<file path="src/rtl/fir_pkg.sv">
// ---------------------------------------------------------------------------
// fir_pkg
// Shared constants for the 10-tap ROM-lookup FIR and its input stage.
//   FIR_TAPS    : number of delay-line taps
//   FIR_W       : sample width, also the ROM address width
//   FIR_ROM_LAT : clocked ROM read latency inside the FIR core (0..3)
//   FIR_OUT_W   : width of the FIR core sum
//   tap_lsb()   : LSB position of tap k inside the flat tap bus
// ---------------------------------------------------------------------------
package fir_pkg;

  localparam int FIR_TAPS    = 10;
  localparam int FIR_W       = 4;
  localparam int FIR_ROM_LAT = 1;
  localparam int FIR_OUT_W   = 11;

  // Tap k occupies bits [k*w +: w] of the flat bus; x_0 is the newest sample.
  function automatic int tap_lsb(input int k, input int w);
    return k * w;
  endfunction

endpackage

</file>
<file path="src/rtl/fir_tap_line_valid_delay.sv">
// ---------------------------------------------------------------------------
// valid_delay
// DEPTH-deep 1-bit shift pipe that carries the tap-update strobe through the
// ROM read latency of the FIR core. DEPTH=0 passes the input straight through.
//   clk   : system clock, rising edge
//   rst   : asynchronous reset, active-high
//   flush : synchronous clear of every stage
//   d     : strobe in
//   q     : strobe delayed by DEPTH cycles
// ---------------------------------------------------------------------------
module valid_delay #(
  parameter int DEPTH = 1
) (
  input  logic clk,
  input  logic rst,
  input  logic flush,
  input  logic d,
  output logic q
);

  generate
    if (DEPTH == 0) begin : g_pass
      assign q = d;
    end else begin : g_pipe
      logic [DEPTH-1:0] pipe_r;

      // Strobe pipe: cleared by reset or flush, otherwise shifts one stage per cycle.
      always_ff @(posedge clk or posedge rst) begin
        if (rst) begin
          pipe_r <= '0;
        end else if (flush) begin
          pipe_r <= '0;
        end else begin
          pipe_r[0] <= d;
          for (int i = 1; i < DEPTH; i++) begin
            pipe_r[i] <= pipe_r[i-1];
          end
        end
      end

      assign q = pipe_r[DEPTH-1];
    end
  endgenerate

endmodule

</file>
<file path="src/rtl/fir_tap_line.sv">
// ---------------------------------------------------------------------------
// fir_tap_line
// Input stage of the 10-tap ROM-lookup FIR. Shifts one sample per qualified
// cycle into the tap delay line, tracks how many samples are held, and flags
// the cycle on which the FIR core sum reflects a full window.
//   clk          : system clock, rising edge
//   rst          : asynchronous reset, active-high
//   sample_in    : new input sample
//   sample_valid : sample_in is qualified this cycle
//   clear        : synchronous flush of the delay line (wins over sample_valid)
//   taps         : flat tap bus, [W-1:0] = x_0 (newest) ... top slice = x_9
//   fill_level   : samples held, saturates at TAPS
//   taps_full    : fill_level == TAPS
//   result_valid : FIR core output covers a full window this cycle
// ---------------------------------------------------------------------------
module fir_tap_line
  import fir_pkg::*;
#(
  parameter int TAPS    = FIR_TAPS,
  parameter int W       = FIR_W,
  parameter int ROM_LAT = FIR_ROM_LAT
) (
  input  logic              clk,
  input  logic              rst,
  input  logic [W-1:0]      sample_in,
  input  logic              sample_valid,
  input  logic              clear,
  output logic [TAPS*W-1:0] taps,
  output logic [3:0]        fill_level,
  output logic              taps_full,
  output logic              result_valid
);

  localparam logic [3:0] FILL_MAX = 4'(TAPS);

  logic [TAPS*W-1:0] taps_r;
  logic [3:0]        fill_r;
  logic              full_r;
  logic              tap_upd_r;
  logic              shift_s;
  logic [3:0]        fill_next_s;
  logic              result_valid_s;

  // Shift qualification and saturating next fill level.
  always_comb begin
    shift_s     = sample_valid & ~clear;
    fill_next_s = fill_r;
    if (fill_r == FILL_MAX) begin
      fill_next_s = fill_r;
    end else begin
      fill_next_s = fill_r + 4'd1;
    end
  end

  // Delay line: x_0 takes the new sample, every older tap moves up one slot.
  always_ff @(posedge clk or posedge rst) begin
    if (rst) begin
      taps_r <= '0;
    end else if (clear) begin
      taps_r <= '0;
    end else if (shift_s) begin
      taps_r[W-1:0] <= sample_in;
      for (int k = 1; k < TAPS; k++) begin
        taps_r[tap_lsb(k, W) +: W] <= taps_r[tap_lsb(k - 1, W) +: W];
      end
    end
  end

  // Fill counter and its full flag, updated together so they never disagree.
  always_ff @(posedge clk or posedge rst) begin
    if (rst) begin
      fill_r <= 4'd0;
      full_r <= 1'b0;
    end else if (clear) begin
      fill_r <= 4'd0;
      full_r <= 1'b0;
    end else if (shift_s) begin
      fill_r <= fill_next_s;
      full_r <= (fill_next_s == FILL_MAX);
    end
  end

  // One-cycle strobe for every shift that leaves the window full.
  always_ff @(posedge clk or posedge rst) begin
    if (rst) begin
      tap_upd_r <= 1'b0;
    end else if (clear) begin
      tap_upd_r <= 1'b0;
    end else begin
      tap_upd_r <= shift_s & (fill_next_s == FILL_MAX);
    end
  end

  // Align the strobe with the ROM read latency of the FIR core; clear kills
  // any strobe still in flight.
  valid_delay #(
    .DEPTH (ROM_LAT)
  ) u_valid_delay (
    .clk   (clk),
    .rst   (rst),
    .flush (clear),
    .d     (tap_upd_r),
    .q     (result_valid_s)
  );

  assign taps         = taps_r;
  assign fill_level   = fill_r;
  assign taps_full    = full_r;
  assign result_valid = result_valid_s;

endmodule

</file>
<file path="config.mk">
export PLATFORM = asap7
export DESIGN_NAME = fir_tap_line
export DESIGN_NICKNAME = d
export VERILOG_FILES = /design/src/rtl/fir_pkg.sv /design/src/rtl/fir_tap_line_valid_delay.sv /design/src/rtl/fir_tap_line.sv
export SDC_FILE = /design/constraint.sdc
export NUM_CORES = 1
export LEC_CHECK = 0
export BUFFER_PORTS_ARGS = -buffer_cell BUFx3_ASAP7_75t_R
export CAP_MARGIN = 20
export CORE_MARGIN = 1
export CORE_UTILIZATION = 40
export CORNER = TC
export CTS_CLUSTER_DIAMETER = 8
export CTS_CLUSTER_SIZE = 25
export DETAILED_ROUTE_END_ITERATION = 8
export PLACE_DENSITY = 0.68
export SLEW_MARGIN = 20
export SYNTH_ARGS = -nofsm -noshare
export SYNTH_HDL_FRONTEND = slang
export SYNTH_SLANG_ARGS = --single-unit
</file>
<file path="constraint.sdc">
# times in ps, capacitances in fF
create_clock -name clk -period 330 [get_ports clk]
set_input_delay 33 -clock clk [delete_from_list [all_inputs] [get_ports clk]]
set_output_delay 33 -clock clk [all_outputs]
set_load 1 [all_outputs]
</file>
### After elaboration in Yosys (flattened, before gate mapping)

Index checks and enable logic that the tools add are counted.

| storage, ports and cells | value |
|---|---|
| output and inout port bits | 46 |
| flip-flop bits (word level) | 47 |

| cells by class | value |
|---|---|
| equality and inequality tests | 2 |
| reductions and logical operators | 1 |
| add/subtract/negate cells | 1 |
| multiplexer cells | 9 |
| bitwise gates (word level) | 3 |

Operator list:

| kind | count |
|---|---|
| 2-to-1 mux 40 bit | 2 |
| 2-to-1 mux 4 bit | 3 |
| == test 4 bit (second input constant) | 2 |
| adder 4 x 1 -> 4 bit (second input constant) | 1 |
| 2-to-1 mux 1 bit | 4 |
| bitwise AND 1 bit | 2 |
| nonzero test 2 bit | 1 |
| NOT 1 bit | 1 |

### Longest topological paths before layout

Gate-level depths: netlist (run 1).

| depth | value |
|---|---|
| depth in word-level cells | 5 |
| mapped depth | 5 |
| depth with buffers taken out | 3 |

### Modules after synthesis

A second synthesis (run 1) with hierarchy kept.

| second synthesis, totals | value |
|---|---|
| cells, all modules | 213 |
| area total of the unflattened synthesis | 32.251 um^2 |

By module, submodules not included:

| module | instances | cells each | area each (um^2) | sequential area each (um^2) |
|---|---|---|---|---|
| fir_tap_line | 1 | 207 | 31.537 | 17.438 |
| valid_delay | 1 | 6 | 0.714 | 0.379 |

### Worst setup path after synthesis (run 1)

No wires, ideal clock.

| timing | value |
|---|---|
| kind | flip-flop to flip-flop |
| start | reg fill_r[0], in the netlist fill_level[0] |
| end | reg full_r, in the netlist taps_full |
| path slack | 148.0 ps |
| data arrival time | 163.2 ps |
| data required time | 311.3 ps |
| stages on the path, launching flop included | 4 |
| setup time | 18.7 ps |
| path through | DFFASRHQNx1 XOR2x1 AND5x2 AO21x2 |

| on the way | value |
|---|---|
| cells in the longest elaborated chain, start to end | 5 |
| elaborated cells between the ends (all ways) | 6 |

Ends and longest elaborated chain:

| item | RTL line | RTL |
|---|---|---|
| start: declaration | fir_tap_line.sv:37 | `logic [3:0] fill_r;` |
| start signal: assignment | fir_tap_line.sv:78 | `fill_r <= fill_next_s;` |
| adder 4 x 1 -> 4 bit or == test 4 bit (tied branches) | fir_tap_line.sv:51, fir_tap_line.sv:48 |  |
| 2-to-1 mux 4 bit (*) | fir_tap_line.sv:48 | `if (fill_r == FILL_MAX) begin` |
| == test 4 bit (*) | fir_tap_line.sv:79 | `full_r <= (fill_next_s == FILL_MAX);` |
| 2-to-1 mux 1 bit (*) | fir_tap_line.sv:77 | `end else if (shift_s) begin` |
| 2-to-1 mux 1 bit (*) | fir_tap_line.sv:74 | `end else if (clear) begin` |
| end signal: assignment | fir_tap_line.sv:79 |  |
| end: declaration | fir_tap_line.sv:38 | `logic full_r;` |

Mark *: on every way between the ends. The rest lies on a longest branch, timed or not. The select of a mux whose other input is x is not followed.
A chain may end at the register's enable or synchronous reset.

### Worst setup path after layout (run 1)

| timing | value |
|---|---|
| start | reg fill_r[0], in the netlist fill_level[0] |
| end | out fill_level[0] |

RTL lines:

| item | RTL line | RTL |
|---|---|---|
| end: declaration | fir_tap_line.sv:29 | `output logic [3:0] fill_level,` |

No word-level cell between the ends.

==> metrics.csv, run 1 <==
stage,metric,value,unit
status,status,"finished, final reports clean",
critical_path,Crit path max-delay family,flip-flops,
layout,layout cell share with drive strength beyond 1,38.4,%
sta,Clock Skew,5.81,ps
detailed_routing,post-route ant nets,0,
clock_network,clock latency on the worst-skew pair,56,ps
sta,RSZ-0062 raised after global routing,no,
sta,period utilization,68.4,%
detailed_routing,routed wire length,578,um
synth,asr flop ratio synth,100,%
floorplanning,die footprint,120,um^2
placement,I/O Buffers,53,
detailed_routing,wire length on M3,272,um
power,Worst VDD drop,1.59,mV
clock_network,CTS Buf Count,5,
global_routing,pin count of the biggest net entering global routing,48,
power,Final Power,276,uW
critical_path,Worst setup SP type,flop,
global_routing,global route overflow,0,
synth,Syn Inst Count,209,
placement,placed cell area,39.2,um^2
sta,Worst-Margin Slew,205,ps
layout,design area,40.3,um^2
sta,setup violators final,0,
critical_path,CP required,297,ps
global_routing,all-layer global routing usage,5.96,%
floorplanning,DIE WIDTH,11.0,um
critical_path,biggest cell delay along the critical path,89,ps
global_routing,number of global-route vias before repair,2136,
synth,"Seq/Total Area, Yosys",55.6,%
detailed_routing,WL M2,229,um
global_routing,first-pass GRT wire length,950,um
critical_path,CP arrival,193,ps
clock_network,Setup Buffers After CTS,0,
sta,Final TNS setup,0,ps
detailed_routing,Routed WL per cell,1.55,um
detailed_routing,routed length on M4,57,um
layout,final net count,317,
floorplanning,IO Pins,54,
synth,mapped cell area,32.0,um^2
sta,Max Clock Freq,4.43,GHz
critical_path,cell at the slowest stage of the critical path,DFFASRHQNx1,
floorplanning,Die Ht,11.0,um
detailed_routing,DRT Pass-1 Iters,2,
synth,synth warn,1,
critical_path,worst-path cell chain,INVx2 > BUFx3,
clock_network,Root Driver,BUFx2,
sta,Worst slew margin,36.0,%
hold_path,Tightest Hold Check Type,input pin to flop,
sta,Max Slew Vio Count,0,
placement,dpl hpwl,393,um
clock_network,CTS max path bufs,2,
sta,Fin Hold WS,13.7,ps
critical_path,crit-path max FO,5,
power,pwr/cell area,6850,nW/um^2
clock_network,CTS sink count,47,
placement,Final GP Congestion,0.533,
sta,crit path time final,226,ps
sta,final hold viol count,0,
critical_path,CP Capture Type,output port,
critical_path,Crit path buffers/inverters,2,
synth,Seq cells post-synth,47,
synth,Synth cell types,23,
detailed_routing,vias,2199,
detailed_routing,DR vias/cell,5.88,
clock_network,CTS tree,done,
power,Leakage Power,26.4,nW
floorplanning,Initial Utilization,41.6,%
layout,n_diodes,0,
layout,Syn-to-layout area delta,25.9,%
detailed_routing,Residual DRC,0,
critical_path,WS Path Type,flop to output port,
synth,Most used DFF post-synth,DFFASRHQNx1,
detailed_routing,DRC violation total after the first TritonRoute iteration,109,
floorplanning,core area,77.0,um^2
floorplanning,number of cell rows,32,
synth,Mapped Avg Cell Area,0.153,um^2
clock_network,Clock transition at path regs,42,ps
run,max-cap violations,0,
clock_network,H-tree levels,2,
==> kinds of logic (layout without fill, tap and decap cells) <==
kind of cell,after synthesis,count (layout),share of synthesized area (%)
other,1,47,0.136
AOI/OAI and AO/OA,45,45,16.6
and+or+nand+nor,51,51,14.8
DFF,47,47,55.6
xor gates and xnor gates,2,2,1.05
buffers and inverters,63,118,11.9
==> worst reg2reg max path, stage delays in order, from the launching register on <==
cell,delay [ps]
DFFASRHQNx1,87
XOR2x1,33
AND5x2,43
AO21x2,18
==> layer usage <==
metal | track usage, % | part of all wire [%] | vias to the layer above
M1 | - | - | 812
M2 | 13.2 | 40 | 1221
M3 | 11.4 | 47 | 138
M4 | 2.96 | 9.9 | 28
M5 | 1.79 | 3.1 | 0
M6 | 0 | 0 | 0
M7 | 0 | 0 | -
==> registers in the layout, summed over array words and instances (netlist names) <==
name and flops:
taps 40, fill_level 4, tap_upd_r 1, taps_full 1, u_valid_delay.q 1
==> power by group <==
group          switching (mW)  internal, mW  total [mW]  leakage, nW
clock network          0.0524        0.0341      0.0865        0.784
registers             0.00808         0.120       0.128         7.25
logic                  0.0315        0.0299      0.0615         18.4
total                  0.0920         0.184       0.276         26.4
==> final timing paths <==
check,endpoint,from,slack [ps],cells past startpoint
setup / recovery,fill_level[0],fill_level[0],104,2
hold / removal,u_valid_delay.q,clear,14,4
setup reg to reg,taps_full,fill_level[0],136,3
hold reg to reg,u_valid_delay.q,tap_upd_r,51,1
max in group asynchronous,taps[10],rst,271,2
min in group asynchronous,taps[38],rst,18,2
==> cell type report <==
type / instances / area [um^2]
tie cells: 47 / 2.06
inverters: 49 / 2.20
repair buffers: 61 / 5.31
well taps: 64 / 1.87
fillers: 447 / 36.6
flip-flops and latches: 47 / 17.8
clock buffers: 8 / 0.714
multi-input cells: 98 / 10.4
==> synthesized netlist by cell type, types with 2 or more instances <==
library cell | n | share of area [%]
DFFASRHQNx1 | 47 | 56
INVx1 | 46 | 6.3
NAND2x1 | 40 | 11
OA211x2 | 40 | 15
BUFx2 | 5 | 1.1
BUFx3 | 5 | 1.4
NOR2x1 | 4 | 1.1
INVx2 | 3 | 0.55
AO21x2 | 2 | 0.64
BUFx12f | 2 | 1.6
BUFx6f | 2 | 0.91
OR4x1 | 2 | 0.64
==> repair_timing <==
| action | CTS | global route |
|---|---|---|
| hold buffers | 5 | 1 |
| hold endpoints to repair | 5 | 1 |
| resized for setup | 0 | 0 |
==> per-stage QoR <==
stage          utilization, %  setup slack, ps  std cells
3_3_place_gp             50.9              122        360
3_5_place_dp             50.9              121        360
2_1_floorplan               -              148        255
5_1_grt                  52.4             92.7        374
6_report                 52.4              104        374
4_1_cts                  52.3              102        373
==> cells in the final DEF (no fill, tap or decap), types with 2 or more instances in the layout <==
cell and instances:
INVx1 45, BUFx3 54, NAND2x1 40, BUFx2 13, DFFASRHQNx1 47, TIEHIx1 47, NOR2x1 4, OR4x1 2
AO21x2 2, OA211x2 40, INVx2 4
Power figures use the tool's default switching activity.
==> run 2: changes to the inputs <==
Settings changed: ABC_AREA set to 1, PLACE_DENSITY 0.68 to 0.71.
Clock period 330 ps to 180 ps, I/O delays scaled along.
==> run 2 against run 1 <==
  * The flow now finishes with violations (negative setup slack)
  * Clock power grew 58%
  * Critical path depth unchanged
  * Sequential power grew 39%
  * Non-clock buffer count rose by 39
  * Final area grew 4.7%
  * Routed wire length shrank 6.2%
  * Sequential share of layout area fell by 2.0 points
  * Count of clock-buffer cells in the layout decreased by 2
  * Clock skew rose by 0.97 ps
  * Hold slack lost 11 ps
  * Worst setup slack got worse by 110 ps
  * Via count decreased by 6.6%
  * Largest cell class unchanged
==> metrics.csv, run 2 <==
stage,metric,value,unit,change
status,status,"complete, but fails checks",,"was finished, final reports clean"
status,failing checks,negative setup slack,,
synth,Syn Inst Count,168,,was 209
critical_path,biggest cell delay along the critical path,74,ps,was 89 ps
floorplanning,IO Pins,54,,unchanged
critical_path,Crit path buffers/inverters,2,,unchanged
global_routing,pin count of the biggest net entering global routing,41,,was 48
sta,Fin Hold WS,3.13,ps,was 13.7 ps
clock_network,Root Driver,BUFx2,,unchanged
synth,synth warn,1,,unchanged
floorplanning,DIE WIDTH,10.5,um,was 11.0 um
synth,"Seq/Total Area, Yosys",61.2,%,was 55.6%
floorplanning,Initial Utilization,41.0,%,was 41.6%
sta,Max Slew Vio Count,0,,unchanged
sta,period utilization,102,%,
layout,max reg flops,40,,unchanged
critical_path,Worst setup SP type,flop,,unchanged
critical_path,Crit path max-delay family,flip-flops,,unchanged
layout,"most common cell after layout, fill and taps aside",BUFx3,,unchanged
synth,"top cells by count, synth","47 x DFFASRHQNx1, 47 x INVx1, 40 x AO22x2",,"was 47 x DFFASRHQNx1, 46 x INVx1, 40 x NAND2x1, 40 x OA211x2"
critical_path,WS Path Type,flop to output port,,unchanged
detailed_routing,Routed WL per cell,1.44,um,was 1.55 um
placement,placed cell count,326,,was 360
clock_network,H-tree levels,2,,unchanged
sta,RSZ-0062 raised after global routing,yes,,was no
placement,placed cell area,37.5,um^2,was 39.2 um^2
layout,design area,42.3,um^2,was 40.3 um^2
detailed_routing,routed wire length,542,um,was 578 um
sta,final hold viol count,0,,unchanged
floorplanning,Die Ht,10.5,um,was 11.0 um
floorplanning,number of cell rows,31,,was 32
global_routing,number of global-route vias before repair,1824,,was 2136
placement,dpl hpwl,355,um,was 393 um
clock_network,Clock transition at path regs,41,ps,was 42 ps
floorplanning,die footprint,111,um^2,was 120 um^2
clock_network,CTS max path bufs,2,,unchanged
sta,Clock Skew,6.78,ps,was 5.81 ps
power,Leakage Power,36.7,nW,was 26.4 nW
global_routing,global route overflow,0,,unchanged
clock_network,CTS Buf Count,5,,unchanged
critical_path,cell at the slowest stage of the critical path,DFFASRHQNx1,,unchanged
synth,Yosys top cell by area,DFFASRHQNx1,,unchanged
layout,final net count,321,,was 317
global_routing,first-pass GRT wire length,853,um,was 950 um
layout,layout cell share with drive strength beyond 1,62.1,%,was 38.4%
global_routing,all-layer global routing usage,5.98,%,was 5.96%
power,Worst VDD drop,3.44,mV,was 1.59 mV
sta,Max Clock Freq,5.44,GHz,
power,pwr/cell area,9000,nW/um^2,was 6850 nW/um^2
layout,Fillers,385,,was 447
layout,Multi-input gate area,8.34,um^2,was 10.4 um^2
synth,Synth cell types,17,,was 23
detailed_routing,DRT Pass-1 Iters,4,,was 2
sta,setup violators final,3,,was 0
synth,Most used DFF post-synth,DFFASRHQNx1,,unchanged
critical_path,worst-path cell chain,INVx2 > BUFx3,,unchanged
placement,Final GP Congestion,0.523,,was 0.533
floorplanning,core area,71.0,um^2,was 77.0 um^2
synth,mapped cell area,29.1,um^2,was 32.0 um^2
synth,Mapped Avg Cell Area,0.173,um^2,was 0.153 um^2
sta,setup ws final,-3.82,ps,was 104 ps
clock_network,CTS tree,done,,unchanged
synth,Synth top area share,61.2,%,was 55.6%
critical_path,CP Capture Type,output port,,unchanged
synth,asr flop ratio synth,100,%,unchanged
critical_path,CP arrival,166,ps,was 193 ps
layout,"non-filler cells, final",376,,was 374
placement,Place WS,-0.142,ps,was 121 ps
sta,Worst slew margin,79.0,%,was 36.0%
clock_network,clock latency on the worst-skew pair,57,ps,was 56 ps
detailed_routing,vias,2053,,was 2199
sta,Final TNS setup,-7.12,ps,was 0 ps
critical_path,crit-path max FO,2,,was 5
sta,crit path time final,184,ps,
synth,ranking of synthesized cells by area,"DFFASRHQNx1 61%, AO22x2 20%, INVx1 7.1%",,"was DFFASRHQNx1 56%, OA211x2 15%, NAND2x1 11%"
critical_path,CP required,162,ps,was 297 ps
layout,n_diodes,0,,unchanged
synth,Seq cells post-synth,47,,unchanged
power,Final Power,380,uW,was 276 uW
layout,Final Core Density,59.5,%,was 52.4%
sta,Worst-Margin Slew,67.2,ps,was 205 ps
detailed_routing,Residual DRC,0,,unchanged
clock_network,CTS sink count,47,,unchanged
placement,I/O Buffers,53,,unchanged
layout,Syn-to-layout area delta,45.1,%,was 25.9%
hold_path,Tightest Hold Check Type,input pin to flop,,unchanged
run,max-cap violations,0,,unchanged
layout,Seq. cell area,17.8,um^2,unchanged
detailed_routing,post-route ant nets,0,,unchanged
layout,"commonest non-fill, non-tap cells in the layout","82 x BUFx3, 47 x DFFASRHQNx1, 47 x TIEHIx1",,"was 54 x BUFx3, 47 x DFFASRHQNx1, 47 x TIEHIx1"
detailed_routing,DRC violation total after the first TritonRoute iteration,47,,was 109
detailed_routing,DR vias/cell,5.46,,was 5.88
[run 2: cell count changes in the layout (fill, tap and decap cells not counted), moves of 3 or more]
cell | before | now
INVx1 | 45 | 10
INVx2 | 4 | 40
BUFx2 | 13 | 20
BUFx6f | 1 | 4
OA211x2 | 40 | 0
OAI21x1 | 0 | 3
AO22x2 | 0 | 40
NAND2x1 | 40 | 2
NOR2x2 | 0 | 4
BUFx3 | 54 | 82
[run 2: per-layer routing]
metal | GRT usage, % | part of all wire (%) | wire length, um | up-vias
M6 | 0 | 0 | 0 | 0
M2 | 13.0 | 37 | 202 | 1131
M4 | 3.75 | 12 | 64 | 26
M3 | 10.9 | 47 | 255 | 119
M7 | 0 | 0 | 0 | -
M1 | - | - | - | 777
M5 | 1.84 | 3.5 | 19 | 0
[run 2: cell families after synthesis]
kind of cell | after synthesis | share of synthesized area, %
other | 1 | 0.150
buffers and inverters | 59 | 10.4
DFF | 47 | 61.2
and+or+nand+nor | 15 | 5.91
AOI/OAI and AO/OA | 46 | 22.3
[run 2: worst paths after layout]
check	from	to	slack [ps]	cells past startpoint
setup / recovery	fill_level[2]	fill_level[2]	-4	2
hold / removal	clear	fill_level[3]	3	5
setup reg to reg	fill_level[0]	fill_level[2]	2	4
hold reg to reg	tap_upd_r	u_valid_delay.q	47	1
max in group asynchronous	rst	taps[1]	136	5
min in group asynchronous	rst	taps[37]	13	5
[run 2: final cells by class]
type	count	share of cell area, %
Tie cell	47	4.87
Multi-Input combinational cell	61	19.7
Sequential cell	47	42.2
Tap cell	62	4.28
Inverter	51	6.80
Clock buffer	6	1.04
Timing Repair Buffer	100	20.8
Clock inverter	2	0.345
[run 2: what timing repair did]
item | CTS | global route
pin swaps | 1 | 2
setup endpoints to repair | 8 | 45
resized for setup | 3 | 36
hold buffers | 14 | 0
hold endpoints to repair | 21 | 0
setup buffers | 10 | 18
[run 2: worst reg2reg max path, delay by kind of cell, from the launching register on]
kind                   cells  stage delay (ps)
AO/OA/AOI/OAI              1               19
buffers and inverters      1               28
AND/OR/NAND/NOR            2               39
flip-flops                 1               77
[run 2: where the power goes]
| group | total [mW] | switching (mW) | internal (mW) |
|---|---|---|---|
| logic | 0.0653 | 0.0388 | 0.0265 |
| clock network | 0.137 | 0.0980 | 0.0386 |
| registers | 0.178 | 0.00272 | 0.175 |
